<file path="src/rtl/csa_pipe_addsub.sv">
// ---------------------------------------------------------------------------
// csa_pipe_addsub -- two-stage pipelined carry-select adder/subtractor.
//
// Stage 1 computes every segment twice, once for carry-in 0 and once for
// carry-in 1. The exception is segment 0, which uses the real carry-in.
// Stage 2 walks the segment chain, picks one sum per segment from the
// resolved carries, and registers result, carry-out and signed overflow.
//
// Parameters:
//   WIDTH  operand/result width; must be a multiple of SEG
//   SEG    carry-select segment width; WIDTH/SEG must be >= 2
//
// Ports:
//   clock          rising-edge clock
//   reset_n        asynchronous active-low reset
//   in_valid       operand bundle valid
//   in_ready       a bundle can be accepted this cycle
//   data_operandA  operand A
//   data_operandB  operand B
//   ctrl_sub       0 = A+B, 1 = A-B
//   out_valid      result bundle valid
//   out_ready      downstream takes the result this cycle
//   data_result    sum/difference (modulo 2^WIDTH)
//   cout           carry out of the MSB (for subtract, 1 = no borrow)
//   overflow       signed two's-complement overflow
//
// Optional feature (macro CSA_SATURATE_EN):
//   When the macro is defined, a result that overflows is clamped to max
//   positive or min negative, chosen by the sign of operand A. Overflow and
//   cout are still reported unchanged. When the macro is not defined, the
//   result wraps around.
// ---------------------------------------------------------------------------

// One carry-select segment. It produces the sum and carry-out for both
// possible carry-ins.
module csa_seg #(
    parameter int SEG = 16
) (
    input  logic [SEG-1:0] a,
    input  logic [SEG-1:0] b,
    output logic [SEG-1:0] sum0,
    output logic [SEG-1:0] sum1,
    output logic           c0,
    output logic           c1
);
    assign {c0, sum0} = {1'b0, a} + {1'b0, b};
    assign {c1, sum1} = {1'b0, a} + {1'b0, b} + {{SEG{1'b0}}, 1'b1};
endmodule

module csa_pipe_addsub #(
    parameter int WIDTH = 32,
    parameter int SEG   = 16
) (
    input  logic             clock,
    input  logic             reset_n,
    input  logic             in_valid,
    output logic             in_ready,
    input  logic [WIDTH-1:0] data_operandA,
    input  logic [WIDTH-1:0] data_operandB,
    input  logic             ctrl_sub,
    output logic             out_valid,
    input  logic             out_ready,
    output logic [WIDTH-1:0] data_result,
    output logic             cout,
    output logic             overflow
);
    localparam int NSEG = WIDTH / SEG;

    // -----------------------------------------------------------------
    // Handshake: vld_pipe[1] is stage 1 occupancy, vld_pipe[2] is stage 2.
    // -----------------------------------------------------------------
    logic [2:1] vld_pipe;
    logic       s1_load;
    logic       s2_load;

    // s2 can take a bundle when it is empty or its bundle leaves this cycle.
    assign s2_load   = vld_pipe[1] & (~vld_pipe[2] | out_ready);
    // out_ready feeds in_ready combinationally, so a full pipe still
    // streams one bundle per cycle.
    assign in_ready  = ~vld_pipe[1] | ~vld_pipe[2] | out_ready;
    assign s1_load   = in_valid & in_ready;
    assign out_valid = vld_pipe[2];

    always_ff @(posedge clock or negedge reset_n) begin
        if (!reset_n) begin
            vld_pipe <= '0;
        end else begin
            if (s1_load)      vld_pipe[1] <= 1'b1;
            else if (s2_load) vld_pipe[1] <= 1'b0;

            if (s2_load)        vld_pipe[2] <= 1'b1;
            else if (out_ready) vld_pipe[2] <= 1'b0;
        end
    end

    // -----------------------------------------------------------------
    // Operand prep: subtract is A + ~B + 1.
    // -----------------------------------------------------------------
    logic [WIDTH-1:0]           b_op;
    logic [NSEG-1:0][SEG-1:0]   a_seg;
    logic [NSEG-1:0][SEG-1:0]   b_seg;

    assign b_op  = ctrl_sub ? ~data_operandB : data_operandB;
    assign a_seg = data_operandA;
    assign b_seg = b_op;

    // Segment 0 sees the real carry-in, so it needs only one adder.
    logic [SEG-1:0] lo_sum;
    logic           lo_c;
    assign {lo_c, lo_sum} = {1'b0, a_seg[0]} + {1'b0, b_seg[0]} + {{SEG{1'b0}}, ctrl_sub};

    // Upper segments: one dual-sum instance per segment.
    logic [NSEG-1:1][SEG-1:0] seg_sum0;
    logic [NSEG-1:1][SEG-1:0] seg_sum1;
    logic [NSEG-1:1]          seg_c0;
    logic [NSEG-1:1]          seg_c1;

    for (genvar k = 1; k < NSEG; k++) begin : g_seg
        csa_seg #(.SEG(SEG)) u_seg (
            .a    (a_seg[k]),
            .b    (b_seg[k]),
            .sum0 (seg_sum0[k]),
            .sum1 (seg_sum1[k]),
            .c0   (seg_c0[k]),
            .c1   (seg_c1[k])
        );
    end

    // The carry into the MSB equals sum_msb ^ a_msb ^ b_msb. This recovers
    // the value for both carry-in cases without a separate (SEG-1)-bit adder.
    logic msbcin0;
    logic msbcin1;
    assign msbcin0 = seg_sum0[NSEG-1][SEG-1] ^ data_operandA[WIDTH-1] ^ b_op[WIDTH-1];
    assign msbcin1 = seg_sum1[NSEG-1][SEG-1] ^ data_operandA[WIDTH-1] ^ b_op[WIDTH-1];

    // -----------------------------------------------------------------
    // Stage 1 registers
    // -----------------------------------------------------------------
    logic [SEG-1:0]           s1_lo_sum;
    logic                     s1_lo_c;
    logic [NSEG-1:1][SEG-1:0] s1_sum0;
    logic [NSEG-1:1][SEG-1:0] s1_sum1;
    logic [NSEG-1:1]          s1_c0;
    logic [NSEG-1:1]          s1_c1;
    logic                     s1_msbcin0;
    logic                     s1_msbcin1;
`ifdef CSA_SATURATE_EN
    logic                     s1_sign;
`endif

    always_ff @(posedge clock or negedge reset_n) begin
        if (!reset_n) begin
            s1_lo_sum  <= '0;
            s1_lo_c    <= 1'b0;
            s1_sum0    <= '0;
            s1_sum1    <= '0;
            s1_c0      <= '0;
            s1_c1      <= '0;
            s1_msbcin0 <= 1'b0;
            s1_msbcin1 <= 1'b0;
`ifdef CSA_SATURATE_EN
            s1_sign    <= 1'b0;
`endif
        end else if (s1_load) begin
            s1_lo_sum  <= lo_sum;
            s1_lo_c    <= lo_c;
            s1_sum0    <= seg_sum0;
            s1_sum1    <= seg_sum1;
            s1_c0      <= seg_c0;
            s1_c1      <= seg_c1;
            s1_msbcin0 <= msbcin0;
            s1_msbcin1 <= msbcin1;
`ifdef CSA_SATURATE_EN
            s1_sign    <= data_operandA[WIDTH-1];
`endif
        end
    end

    // -----------------------------------------------------------------
    // Stage 2: serial carry resolution and select
    // -----------------------------------------------------------------
    logic [NSEG-1:0][SEG-1:0] res_seg;
    logic                     sel;
    logic                     msbc;
    logic                     cout_nxt;
    logic                     ovf_nxt;
    logic [WIDTH-1:0]         res_nxt;

    always_comb begin
        res_seg    = '0;
        res_seg[0] = s1_lo_sum;
        sel        = s1_lo_c;
        msbc       = 1'b0;
        for (int k = 1; k < NSEG; k++) begin
            // The top segment's carry into the MSB is picked by the same sel.
            if (k == NSEG-1) msbc = sel ? s1_msbcin1 : s1_msbcin0;
            res_seg[k] = sel ? s1_sum1[k] : s1_sum0[k];
            sel        = sel ? s1_c1[k] : s1_c0[k];
        end
        cout_nxt = sel;
        ovf_nxt  = msbc ^ sel;
`ifdef CSA_SATURATE_EN
        // Overflow needs both operands to share a sign, so A's sign picks
        // the direction of the clamp.
        if (ovf_nxt)
            res_nxt = s1_sign ? {1'b1, {(WIDTH-1){1'b0}}} : {1'b0, {(WIDTH-1){1'b1}}};
        else
            res_nxt = res_seg;
`else
        res_nxt = res_seg;
`endif
    end

    // Output registers load only on advance, so they hold during a stall.
    always_ff @(posedge clock or negedge reset_n) begin
        if (!reset_n) begin
            data_result <= '0;
            cout        <= 1'b0;
            overflow    <= 1'b0;
        end else if (s2_load) begin
            data_result <= res_nxt;
            cout        <= cout_nxt;
            overflow    <= ovf_nxt;
        end
    end

endmodule
</file>
<file path="config.mk">
export PLATFORM = ihp-sg13g2
export DESIGN_NAME = csa_pipe_addsub
export DESIGN_NICKNAME = d
export VERILOG_FILES = /design/src/rtl/csa_pipe_addsub.sv
export SDC_FILE = /design/constraint.sdc
export NUM_CORES = 1
export LEC_CHECK = 0
export BUFFER_PORTS_ARGS = -buffer_cell sg13g2_buf_2
export CORE_UTILIZATION = 55
export DETAILED_ROUTE_END_ITERATION = 6
export GPL_ROUTABILITY_DRIVEN = 0
export HOLD_SLACK_MARGIN = 0.1
export PLACE_DENSITY_LB_ADDON = 0.05
export SLEW_MARGIN = 20
export SYNTH_ARGS = -nofsm -noshare
export SYNTH_HDL_FRONTEND = slang
export SYNTH_SLANG_ARGS = --single-unit
</file>
<file path="constraint.sdc">
create_clock -name clock -period 2.6 [get_ports clock]
set_clock_uncertainty 0.1 [all_clocks]
set_input_delay 0.13 -clock clock [delete_from_list [all_inputs] [get_ports clock]]
set_output_delay 0.13 -clock clock [all_outputs]
set_load 0.01 [all_outputs]
</file>
==> results.py, run 1 <==
metrics = {
    "run_status": {
        "outcome": "finished with violations",
        "violations": "max-fanout violations",
    },
    "detailed_routing": {
        "routedWlPerCell_um": 22.22,
        "wl_metal3_um": 12450,
        "metal4_length_um": 531,
        "top_layer_used": "Metal4",
        "wirelength_um": 26040,
        "ant_nets": 0,
        "drc_errors": 0,
        "wl_metal2_um": 13060,
        "dr.pass1.iters": 4,
        "via_per_inst": 6.158,
        "drt_iter0_drc": 419,
        "vias": 7217,
    },
    "clocking": {
        "cts_inserted_buffers": 17,
        "clkSinkCount": 89,
        "clk_pin_slew_ns": 0.03,
        "clk_latency_ns": 0.30,
        "clockBufferDepth": 2,
        "cts_tree": "built",
        "clockRootBuffer": "buf_8",
        "cts.htree.levels": 4,
    },
    "floorplanning": {
        "taps": 0,
        "pin_count": 105,
        "die-area_um2": 36420,
        "initial_core_util": 0.5680,
        "core_um2": 23510,
        "die_h_um": 190.8,
        "num_rows": 40,
        "die_w_um": 190.8,
    },
    "synthesis": {
        "synth_area_per_cell_um2": 13.53,
        "ys_seq_area_frac": 0.3265,
        "yosys_warnings": 1,
        "syn_area_um2": 13360,
        "ys_ff_latch": 89,
        "ys_types": 33,
        "netlist_instances": 987,
        "synth_fp_nets": 1056,
        "synth-main-ff-cell": "dfrbpq_1",
    },
    "power": {
        "seqPwrFrac": 0.494,
        "comb_power_share": 0.246,
        "vdd_drop_max_uv": 16730,
        "p_per_area_nw_per_um2": 329.8,
        "leakagePower_nw": 581.4,
        "clockPowerShare": 0.260,
        "switching_share": 0.2369,
        "switchingPower_mw": 1.218,
        "internal_power_mw": 3.922,
    },
    "critical_path": {
        "cp_num_buf_inv": 5,
        "r2r_start": "vld_pipe[2]$_DFFE_PN0P_",
        "critical_path.top_delay_family": "simple AND/OR/NAND/NOR gates",
        "path_max_fanout": 7,
        "cp-start-kind": "primary input",
        "worstSetupStartpoint": "data_operandA[16]",
        "max_stage_delay_ns": 0.36,
        "path_cells": "dlygate4sd3_1, buf_4, inv_1, or3_1, a221oi_1, a221oi_1, buf_2, buf_2, o21ai_1, nand4_1, nor3_2, nand4_1, nor3_2, and4_1, xnor2_1, o21ai_1",
        "worstSetupEndpointType": "flip-flop",
        "cp_data_arrival_time_ns": 2.53,
        "timing_worst_setup_path_type": "in2reg",
        "slowest_stage": "dlygate4sd3_1",
        "required_ns": 2.65,
    },
    "global_route": {
        "grt_pass1_vias": 7330,
        "grt_max_degree": 17,
        "grt_pass1_wl_um": 42580,
        "grt-ovfl-total": 0,
        "antenna_found_initial": 0,
        "gr-usage-all-layers": 0.09531,
    },
    "worst_hold_path": {
        "hold_start": "data_operandA[7]",
        "hold_path.class": "in2reg",
    },
    "timing": {
        "period_minus_slack_ns": 2.483,
        "finalSetupTns_ns": 0,
        "drv_fanout": 1,
        "final.period_utilization": 0.9549,
        "relSlewSlack": 0.8595,
        "slew_viol_final": 0,
        "worst_pin_slew_ns": 0.3524,
        "layout_setup_ws_ns": 0.1172,
        "setup_viol_count_final": 0,
        "grt_setup_unrepaired": "yes",
        "fmax_mhz": 402.8,
        "finalHoldViolCount": 0,
    },
    "place": {
        "placed_area_um2": 14390,
        "dp_slack_ns": -0.008318,
        "post-dp-hpwl_um": 20890,
        "portBuffers": 104,
    },
    "cells_and_area": {
        "finalNetCount": 1236,
        "area_growth_pct": 16.71,
        "fill_cells": 1271,
        "final_cell_area_um2": 15590,
        "finalCoreUtilization": 0.6629,
        "drive_gt1_frac": 0.1246,
        "diodes": 0,
    },
    "job": {
        "cap_violations": 0,
    },
}
## routing by layer
layer / vias up / track usage
Metal1: 3842 / -
Metal2: 3263 / 0.2231
Metal5: - / 0
Metal4: 0 / 0.0007332
Metal3: 112 / 0.1631
## layout make-up
class	count	area, um2	share of cell area
multi-input combinational	775	8092	0.5191
timing repair buffer	247	2145	0.1376
inverter	37	203.2	0.01304
clock inverter	7	38.10	0.002444
clock buffer	17	749.3	0.04807
sequential	89	4360	0.2797
## cells in the mapped netlist, types with 2 or more instances
cell      number  share of area
and2_1        39          0.026
or2_1         22          0.015
buf_8          2         0.0035
xor2_1        26          0.028
nor2_1        56          0.030
nor3_2         4         0.0049
a21o_1        13          0.012
or4_1          4         0.0043
and4_1         5         0.0054
nand2_1      105          0.057
inv_1         36          0.015
nor3_1        22          0.015
a22oi_1       28          0.023
or3_1          7         0.0067
buf_4          7         0.0076
nand3b_1       5         0.0048
a221oi_1      27          0.029
nand2b_1      35          0.024
a21oi_1       62          0.042
and3_1        12          0.011
nand3_1       24          0.016
buf_2         10         0.0068
buf_1         67          0.036
xnor2_1       68          0.074
nor4_1         8         0.0065
dfrbpq_1      89           0.33
mux2_1        35          0.048
o21ai_1      122          0.083
nand4_1       23          0.019
nor2b_1       21          0.014
## kinds of logic after synthesis
family / after synthesis / synth area share
compound gates: 252 / 0.1894
xor+xnor: 94 / 0.1022
buf+inv: 123 / 0.06956
flops: 89 / 0.3265
mux: 36 / 0.05040
simple gates: 393 / 0.2619
## power by group through the flow
stage	clock, mW	sequential (mW)	combinational (mW)
detailed placement	0	2.56	1.23
global route	1.40	2.58	1.42
CTS	1.35	2.55	1.25
global placement	0	2.56	1.21
floorplan	0	2.55	0.784
finish	1.34	2.54	1.27
## registers in the layout (all words and copies together), names as in the netlist, 2 cells and up
name / cells
s1_sum0: 16
data_result: 32
s1_sum1: 16
s1_lo_sum: 16
vld_pipe: 2
## cell usage in the layout, fill, tap and decap left out, types with 5 or more instances in the layout
cell type and n:
or2_1 22, dlygate4sd3_1 14, a22oi_1 28, nand3_1 24
buf_16 16, mux2_1 35, nand2b_1 35, xor2_1 26
o21ai_1 122, a21oi_1 61, xnor2_1 68, dfrbpq_1 89
nand4_1 23, and2_1 39, inv_1 43, nor3_1 22
nand2_1 104, nor2_1 55, or3_1 7, buf_2 116
nor2b_1 21, a21o_1 12, a221oi_1 27, buf_1 115
and3_1 12, nor4_1 7, nand3b_1 5, and4_1 5
## tightest hold or removal path, cell delays in order
cell	delay, ns
buf_2	0.09
xnor2_1	0.08
xnor2_1	0.11
o21ai_1	0.05
## path summary, 6_finish.rpt
| kind | slack [ns] | endpoint | cells after the start |
|---|---|---|---|
| max in group asynchronous | 1.40 | s1_sum1[2]$_DFFE_PN0P_ | 5 |
| min in group asynchronous | 0.36 | s1_lo_sum[1]$_DFFE_PN0P_ | 2 |
| setup reg to reg | 1.10 | s1_sum1[10]$_DFFE_PN0P_ | 7 |
| hold reg to reg | 0.18 | s1_lo_sum[7]$_DFFE_PN0P_ | 2 |
| setup / recovery | 0.12 | s1_sum1[15]$_DFFE_PN0P_ | 16 |
| hold / removal | 0.11 | s1_lo_sum[7]$_DFFE_PN0P_ | 4 |
## per-stage QoR
stage	hold slack, ns	cells	power [mW]
global placement	0.1719	1115	3.770
floorplan	0.1268	987	3.337
finish	0.1099	1172	5.140
CTS	0.1087	1153	5.142
global route	0.1253	1172	5.394
detailed placement	0.1762	1115	3.788
## what timing repair did
action | CTS | global route
hold buffers | 14 | 0
setup buffers | 0 | 19
setup endpoints to repair | 0 | 7
endpoints found under the hold margin | 11 | 0
gates resized for setup | 0 | 10
Power figures use the tool's default switching activity.
==> run 2, diff against run 1 <==
--- a/config.mk
+++ b/config.mk
@@ -7,6 +7,7 @@
 export LEC_CHECK = 0
 export BUFFER_PORTS_ARGS = -buffer_cell sg13g2_buf_2
 export CORE_UTILIZATION = 55
+export CTS_BUF_LIST = sg13g2_buf_4
 export DETAILED_ROUTE_END_ITERATION = 6
 export GPL_ROUTABILITY_DRIVEN = 0
 export HOLD_SLACK_MARGIN = 0.1
==> run 2 against run 1 <==
The flow still finishes with violations (max-fanout violations). Sequential share of layout area rose by 1.0 points. Wire length down 0.92%. Worst setup slack got worse by 0.020 ns. Combinational power is essentially flat. First-iteration DRC count decreased by 20%. Global-route usage barely moved. Final cell count fell by 0.34%. Core utilization fell by 2.3 points. Sequential cell count is the same. Register-to-register slack is essentially flat. Clock power decreased by 60%. Fmax down 0.79%. Critical path type unchanged.
==> results.py, run 2 (synthesized netlist as in run 1, its figures left out) <==
metrics = {
    "run_status": {
        "outcome": "finished with violations",
        "violations": "max-fanout violations",
    },
    "timing": {
        "period_minus_slack_ns": 2.502,
        "relSlewSlack": 0.8593,
        "finalHoldViolCount": 0,
        "setup_viol_count_final": 0,
        "slew_viol_final": 0,
        "layout_setup_ws_ns": 0.09759,
        "worst_pin_slew_ns": 0.3527,
        "fmax_mhz": 399.6,
        "drv_fanout": 1,
        "final.period_utilization": 0.9625,
    },
    "critical_path": {
        "critical_path.top_delay_family": "simple AND/OR/NAND/NOR gates",
        "reg2reg_slack_ns": 1.11,
        "path_cells": "dlygate4sd3_1, buf_4, inv_1, or3_1, a221oi_1, a221oi_1, buf_2, buf_1, o21ai_1, nand4_1, nor3_2, nand4_1, nor3_2, buf_1, nand4_1, a21oi_1, a21o_1",
        "required_ns": 2.67,
        "slowest_stage": "dlygate4sd3_1",
        "cp_num_buf_inv": 6,
        "cp-start-kind": "primary input",
        "max_stage_delay_ns": 0.36,
        "path_max_fanout": 7,
        "worstSetupEndpointType": "flip-flop",
        "path_common_cell": "nand4_1",
        "cp_data_arrival_time_ns": 2.57,
        "timing_worst_setup_path_type": "in2reg",
    },
    "cells_and_area": {
        "finalNetCount": 1232,
        "fill_cells": 1317,
        "diodes": 0,
        "largest_reg_flops": 32,
        "drive_gt1_frac": 0.1233,
        "instances_no_fill": 1168,
        "multiInputGateArea_um2": 8087,
        "final_cell_mix": "o21ai_1 (122), buf_2 (115), buf_1 (112)",
        "area_growth_pct": 12.67,
        "layout_commonest_cell": "o21ai_1",
        "layout.area.seq_um2": 4360,
        "largest-register": "data_result",
    },
    "global_route": {
        "antenna_found_initial": 0,
        "grt_max_degree": 17,
        "gr-usage-all-layers": 0.09512,
        "grt-ovfl-total": 0,
        "grt_pass1_wl_um": 42380,
        "grt_pass1_vias": 7329,
    },
    "detailed_routing": {
        "wirelength_um": 25800,
        "drc_errors": 0,
        "routedWlPerCell_um": 22.09,
        "wl_metal2_um": 12870,
        "via_per_inst": 6.149,
        "top_layer_used": "Metal4",
        "drt_iter0_drc": 336,
        "wl_metal3_um": 12400,
        "metal4_length_um": 525,
        "dr.pass1.iters": 4,
        "vias": 7182,
        "ant_nets": 0,
    },
    "job": {
        "cap_violations": 0,
    },
    "clocking": {
        "clockBufferDepth": 2,
        "clockRootBuffer": "buf_4",
        "cts_inserted_buffers": 17,
        "clkSinkCount": 89,
        "cts.htree.levels": 4,
        "cts_tree": "built",
        "clk_latency_ns": 0.29,
        "clk_pin_slew_ns": 0.04,
    },
    "floorplanning": {
        "die-area_um2": 36420,
        "core_um2": 23510,
        "num_rows": 40,
        "die_w_um": 190.8,
        "taps": 0,
        "initial_core_util": 0.5680,
        "die_h_um": 190.8,
        "pin_count": 105,
    },
    "power": {
        "leakagePower_nw": 596.8,
        "vdd_drop_max_uv": 11370,
        "power.total_mw": 4.320,
        "p_per_area_nw_per_um2": 287.1,
    },
    "place": {
        "post-place-cells": 1115,
        "dp_slack_ns": -0.008318,
        "portBuffers": 104,
        "post-dp-hpwl_um": 20890,
    },
    "worst_hold_path": {
        "hold_path.class": "in2reg",
    },
}
-- run 2: changes by cell type in the layout (fill, tap and decap cells not counted) --
cell,change
buf_1,-3
buf_8,-1
buf_2,-1
a21oi_1,+1
a21oi_2,-1
buf_4,+17
buf_16,-16
-- run 2: worst paths after layout --
kind	startpoint	to	cells after the start
setup reg to reg	vld_pipe[2]$_DFFE_PN0P_	s1_sum1[10]$_DFFE_PN0P_	7
min in group asynchronous	reset_n	s1_lo_sum[1]$_DFFE_PN0P_	2
setup / recovery	data_operandA[16]	s1_msbcin1$_DFFE_PN0P_	17
hold / removal	data_operandA[7]	s1_lo_sum[7]$_DFFE_PN0P_	4
hold reg to reg	data_result[29]$_DFFE_PN0P_	data_result[29]$_DFFE_PN0P_	2
max in group asynchronous	reset_n	s1_sum1[2]$_DFFE_PN0P_	5
-- run 2: timing repair --
action / in CTS / in global routing
hold endpoints to repair: 11 / 0
setup endpoints to repair: 0 / 7
setup buffers: 0 / 15
hold buffers: 14 / 0
gates resized for setup: 0 / 7
-- run 2: tightest hold or removal path: stages --
cell	delay, ns
buf_2	0.09
xnor2_1	0.08
xnor2_1	0.11
o21ai_1	0.05
-- run 2: layer usage --
metal,GRT usage,vias up
Metal3,0.1641,113
Metal2,0.2209,3236
Metal5,0,-
Metal4,0.0007332,0
Metal1,-,3833
-- run 2: power breakdown --
| group | switching (mW) | internal, mW | total (mW) |
|---|---|---|---|
| combinational | 0.667 | 0.592 | 1.26 |
| clock | 0.285 | 0.246 | 0.532 |
| sequential | 0.137 | 2.39 | 2.53 |
-- run 2: layout make-up --
class,instances,area share
Timing Repair Buffer,243,0.1405
Sequential cell,89,0.2897
Clock inverter,7,0.002532
Multi-Input combinational cell,775,0.5374
Inverter,37,0.01350
Clock buffer,17,0.01640
-- run 2: through the flow --
| step | setup TNS, ns | hold slack, ns | utilization | cell area (um2) |
|---|---|---|---|---|
| floorplan | 0 | 0.1268 | - | 13360 |
| global placement | 0 | 0.1719 | 0.6118 | 14390 |
| detailed placement | -0.008318 | 0.1762 | 0.6118 | 14390 |
| CTS | 0 | 0.1107 | 0.6336 | 14900 |
| global route | -0.1754 | 0.1115 | 0.6400 | 15050 |
| finish | 0 | 0.1155 | 0.6400 | 15050 |
==> run 3, diff against run 2 <==
--- a/config.mk
+++ b/config.mk
@@ -5,6 +5,7 @@
 export SDC_FILE = /design/constraint.sdc
 export NUM_CORES = 1
 export LEC_CHECK = 0
+export ABC_AREA = 1
 export BUFFER_PORTS_ARGS = -buffer_cell sg13g2_buf_2
 export CORE_UTILIZATION = 55
 export CTS_BUF_LIST = sg13g2_buf_4
==> run 3 against run 2 <==
The run still ends with max-fanout violations unresolved. Critical path type unchanged. Die area decreased by 24%. Worst hold slack better by 0.00098 ns. Wire length decreased by 36%. Highest routed layer unchanged.
==> results.py, run 3 <==
metrics = {
    "run_status": {
        "outcome": "finished with violations",
        "violations": "max-fanout violations",
    },
    "timing": {
        "final.period_utilization": 0.9355,
        "relSlewSlack": 0.8999,
        "fmax_mhz": 411.1,
        "setup_viol_count_final": 0,
        "period_minus_slack_ns": 2.432,
        "finalHoldViolCount": 0,
        "slew_viol_final": 0,
        "drv_fanout": 1,
        "layout_setup_ws_ns": 0.1678,
        "worst_pin_slew_ns": 0.2509,
    },
    "synthesis": {
        "synth_area_per_cell_um2": 14.79,
        "yosys_warnings": 1,
        "ys_types": 28,
        "yosys-top-cells-count": "nor2_1 (92), dfrbpq_1 (89), nand2_1 (88)",
        "ys_ff_latch": 89,
        "synth_fp_nets": 713,
        "syn_area_um2": 9522,
        "ys_seq_area_frac": 0.4579,
        "synth-main-ff-cell": "dfrbpq_1",
        "yosys.area.top_type": "dfrbpq_1",
        "synth.most_common_cell": "nor2_1",
        "synth_top_area_frac": 0.4579,
        "netlist_instances": 644,
        "synth_area_leaders": "dfrbpq_1 (46%), nor2_1 (7.0%), nand2_1 (6.7%)",
    },
    "power": {
        "clockPowerShare": 0.131,
        "seqPwrFrac": 0.614,
        "vdd_drop_max_uv": 5163,
        "comb_power_share": 0.256,
        "leakagePower_nw": 416.8,
        "power.total_mw": 4.155,
        "switching_share": 0.2379,
        "switchingPower_mw": 0.9886,
        "internal_power_mw": 3.166,
        "p_per_area_nw_per_um2": 372.4,
    },
    "detailed_routing": {
        "routedWlPerCell_um": 20.29,
        "drc_errors": 0,
        "drt_iter0_drc": 182,
        "vias": 4380,
        "dr.pass1.iters": 4,
        "wirelength_um": 16540,
        "via_per_inst": 5.374,
        "ant_nets": 0,
    },
    "cells_and_area": {
        "area_growth_pct": 17.19,
        "finalNetCount": 879,
        "diodes": 0,
        "drive_gt1_frac": 0.1951,
        "instances_no_fill": 815,
        "largest-register": "data_result",
        "largest_reg_flops": 32,
        "layout_commonest_cell": "buf_2",
        "final_cell_mix": "buf_2 (106), nor2_1 (92), dfrbpq_1 (89)",
    },
    "critical_path": {
        "timing_worst_setup_path_type": "in2reg",
        "path_common_cell": "nor2_2",
        "max_stage_delay_ns": 0.35,
        "required_ns": 2.67,
        "path_max_fanout": 4,
        "cp_num_buf_inv": 6,
        "critical_path.top_delay_family": "simple AND/OR/NAND/NOR gates",
        "worstSetupEndpointType": "flip-flop",
        "cp_data_arrival_time_ns": 2.50,
        "cp-start-kind": "primary input",
        "slowest_stage": "dlygate4sd3_1",
    },
    "global_route": {
        "grt_pass1_wl_um": 27170,
        "antenna_found_initial": 0,
        "grt_max_degree": 17,
        "grt-ovfl-total": 0,
        "grt_pass1_vias": 4746,
        "gr-usage-all-layers": 0.08213,
    },
    "place": {
        "dp_slack_ns": 0.07944,
        "post-dp-hpwl_um": 13290,
        "post-place-cells": 769,
        "portBuffers": 104,
    },
    "clocking": {
        "cts_tree": "built",
        "clk_pin_slew_ns": 0.05,
        "clockRootBuffer": "buf_4",
        "cts.htree.levels": 4,
        "clockBufferDepth": 2,
        "cts_inserted_buffers": 17,
        "clk_latency_ns": 0.29,
        "clkSinkCount": 89,
    },
    "job": {
        "cap_violations": 0,
    },
    "floorplanning": {
        "core_um2": 16840,
        "pin_count": 105,
        "die_h_um": 166.6,
        "taps": 0,
        "die-area_um2": 27750,
        "num_rows": 34,
        "die_w_um": 166.6,
        "initial_core_util": 0.5654,
    },
    "worst_hold_path": {
        "hold_path.class": "in2reg",
    },
}
-- run 3: cell types whose count changed after synthesis, moves of 23 or more --
cell,previous run,this run
a221oi_1,27,1
a22oi_1,28,2
and2_1,39,1
buf_1,67,19
nand4_1,23,0
nor2_1,56,92
o21ai_1,122,31
xnor2_1,68,33
-- run 3: worst paths after layout --
| check | start | end | slack, ns | depth (start not counted) |
|---|---|---|---|---|
| min in group asynchronous | reset_n | data_result[22]$_DFFE_PN0P_ | 0.36 | 2 |
| max reg2reg | vld_pipe[2]$_DFFE_PN0P_ | s1_lo_sum[0]$_DFFE_PN0P_ | 0.64 | 9 |
| max in group asynchronous | reset_n | data_result[23]$_DFFE_PN0P_ | 1.30 | 5 |
| min reg2reg | data_result[0]$_DFFE_PN0P_ | data_result[0]$_DFFE_PN0P_ | 0.20 | 2 |
| min | data_operandA[4] | s1_lo_sum[5]$_DFFE_PN0P_ | 0.12 | 6 |
| max | data_operandA[16] | s1_sum1[15]$_DFFE_PN0P_ | 0.17 | 25 |
-- run 3: worst min-delay path, stage by stage --
cell and delay [ns]:
buf_2 0.05, inv_1 0.04, nand2_1 0.05, o21ai_1 0.07
xnor2_1 0.08, a21oi_1 0.05
-- run 3: through the flow --
step / instance area, um2 / util / setup TNS (ns) / hold slack (ns)
floorplan: 9522 / - / 0 / 0.1270
global placement: 10550 / 0.6264 / 0 / 0.1814
detailed placement: 10550 / 0.6264 / 0 / 0.1838
CTS: 11110 / 0.6598 / 0 / 0.1096
global route: 11160 / 0.6626 / -0.004963 / 0.1247
finish: 11160 / 0.6626 / 0 / 0.1165
-- run 3: area by class of cell --
type | instances | area (um2)
clock buffer | 17 | 246.8
clock inverter | 7 | 38.10
fill | 864 | 5683
inverter | 64 | 373.8
multi-input combinational | 468 | 4560
sequential | 89 | 4360
timing repair buffer | 170 | 1580
-- run 3: power groups by stage --
| stage | Sequential (mW) | Clock (mW) | Combinational [mW] |
|---|---|---|---|
| 2_1_floorplan | 2.59 | 0 | 0.623 |
| 3_3_place_gp | 2.57 | 0 | 1.03 |
| 3_5_place_dp | 2.58 | 0 | 1.05 |
| 4_1_cts | 2.56 | 0.561 | 1.07 |
| 5_1_grt | 2.59 | 0.610 | 1.19 |
| 6_report | 2.55 | 0.543 | 1.06 |
-- run 3: cells by family (layout without fill, tap and decap cells) --
group	after synthesis	after routing	share of synthesized area
compound gates	104	104	0.1012
xor+xnor	73	73	0.1113
buf+inv	87	258	0.06441
flops	89	89	0.4579
mux	17	17	0.03239
simple gates	274	274	0.2329
-- run 3: timing repair --
item                       in CTS  in global routing
hold endpoints to repair       23                  0
setup buffers                   0                  5
setup endpoints to repair       0                  3
resized for setup               0                  3
hold buffers                   17                  0
-- run 3: per-layer routing --
layer	wire, um	part of all wire	up-vias	global-route usage
Metal4	162	0.0098	0	0
Metal2	8542	0.52	1932	0.1938
Metal1	-	-	2434	-
Metal3	7831	0.47	14	0.1403
Metal5	0	0	-	0
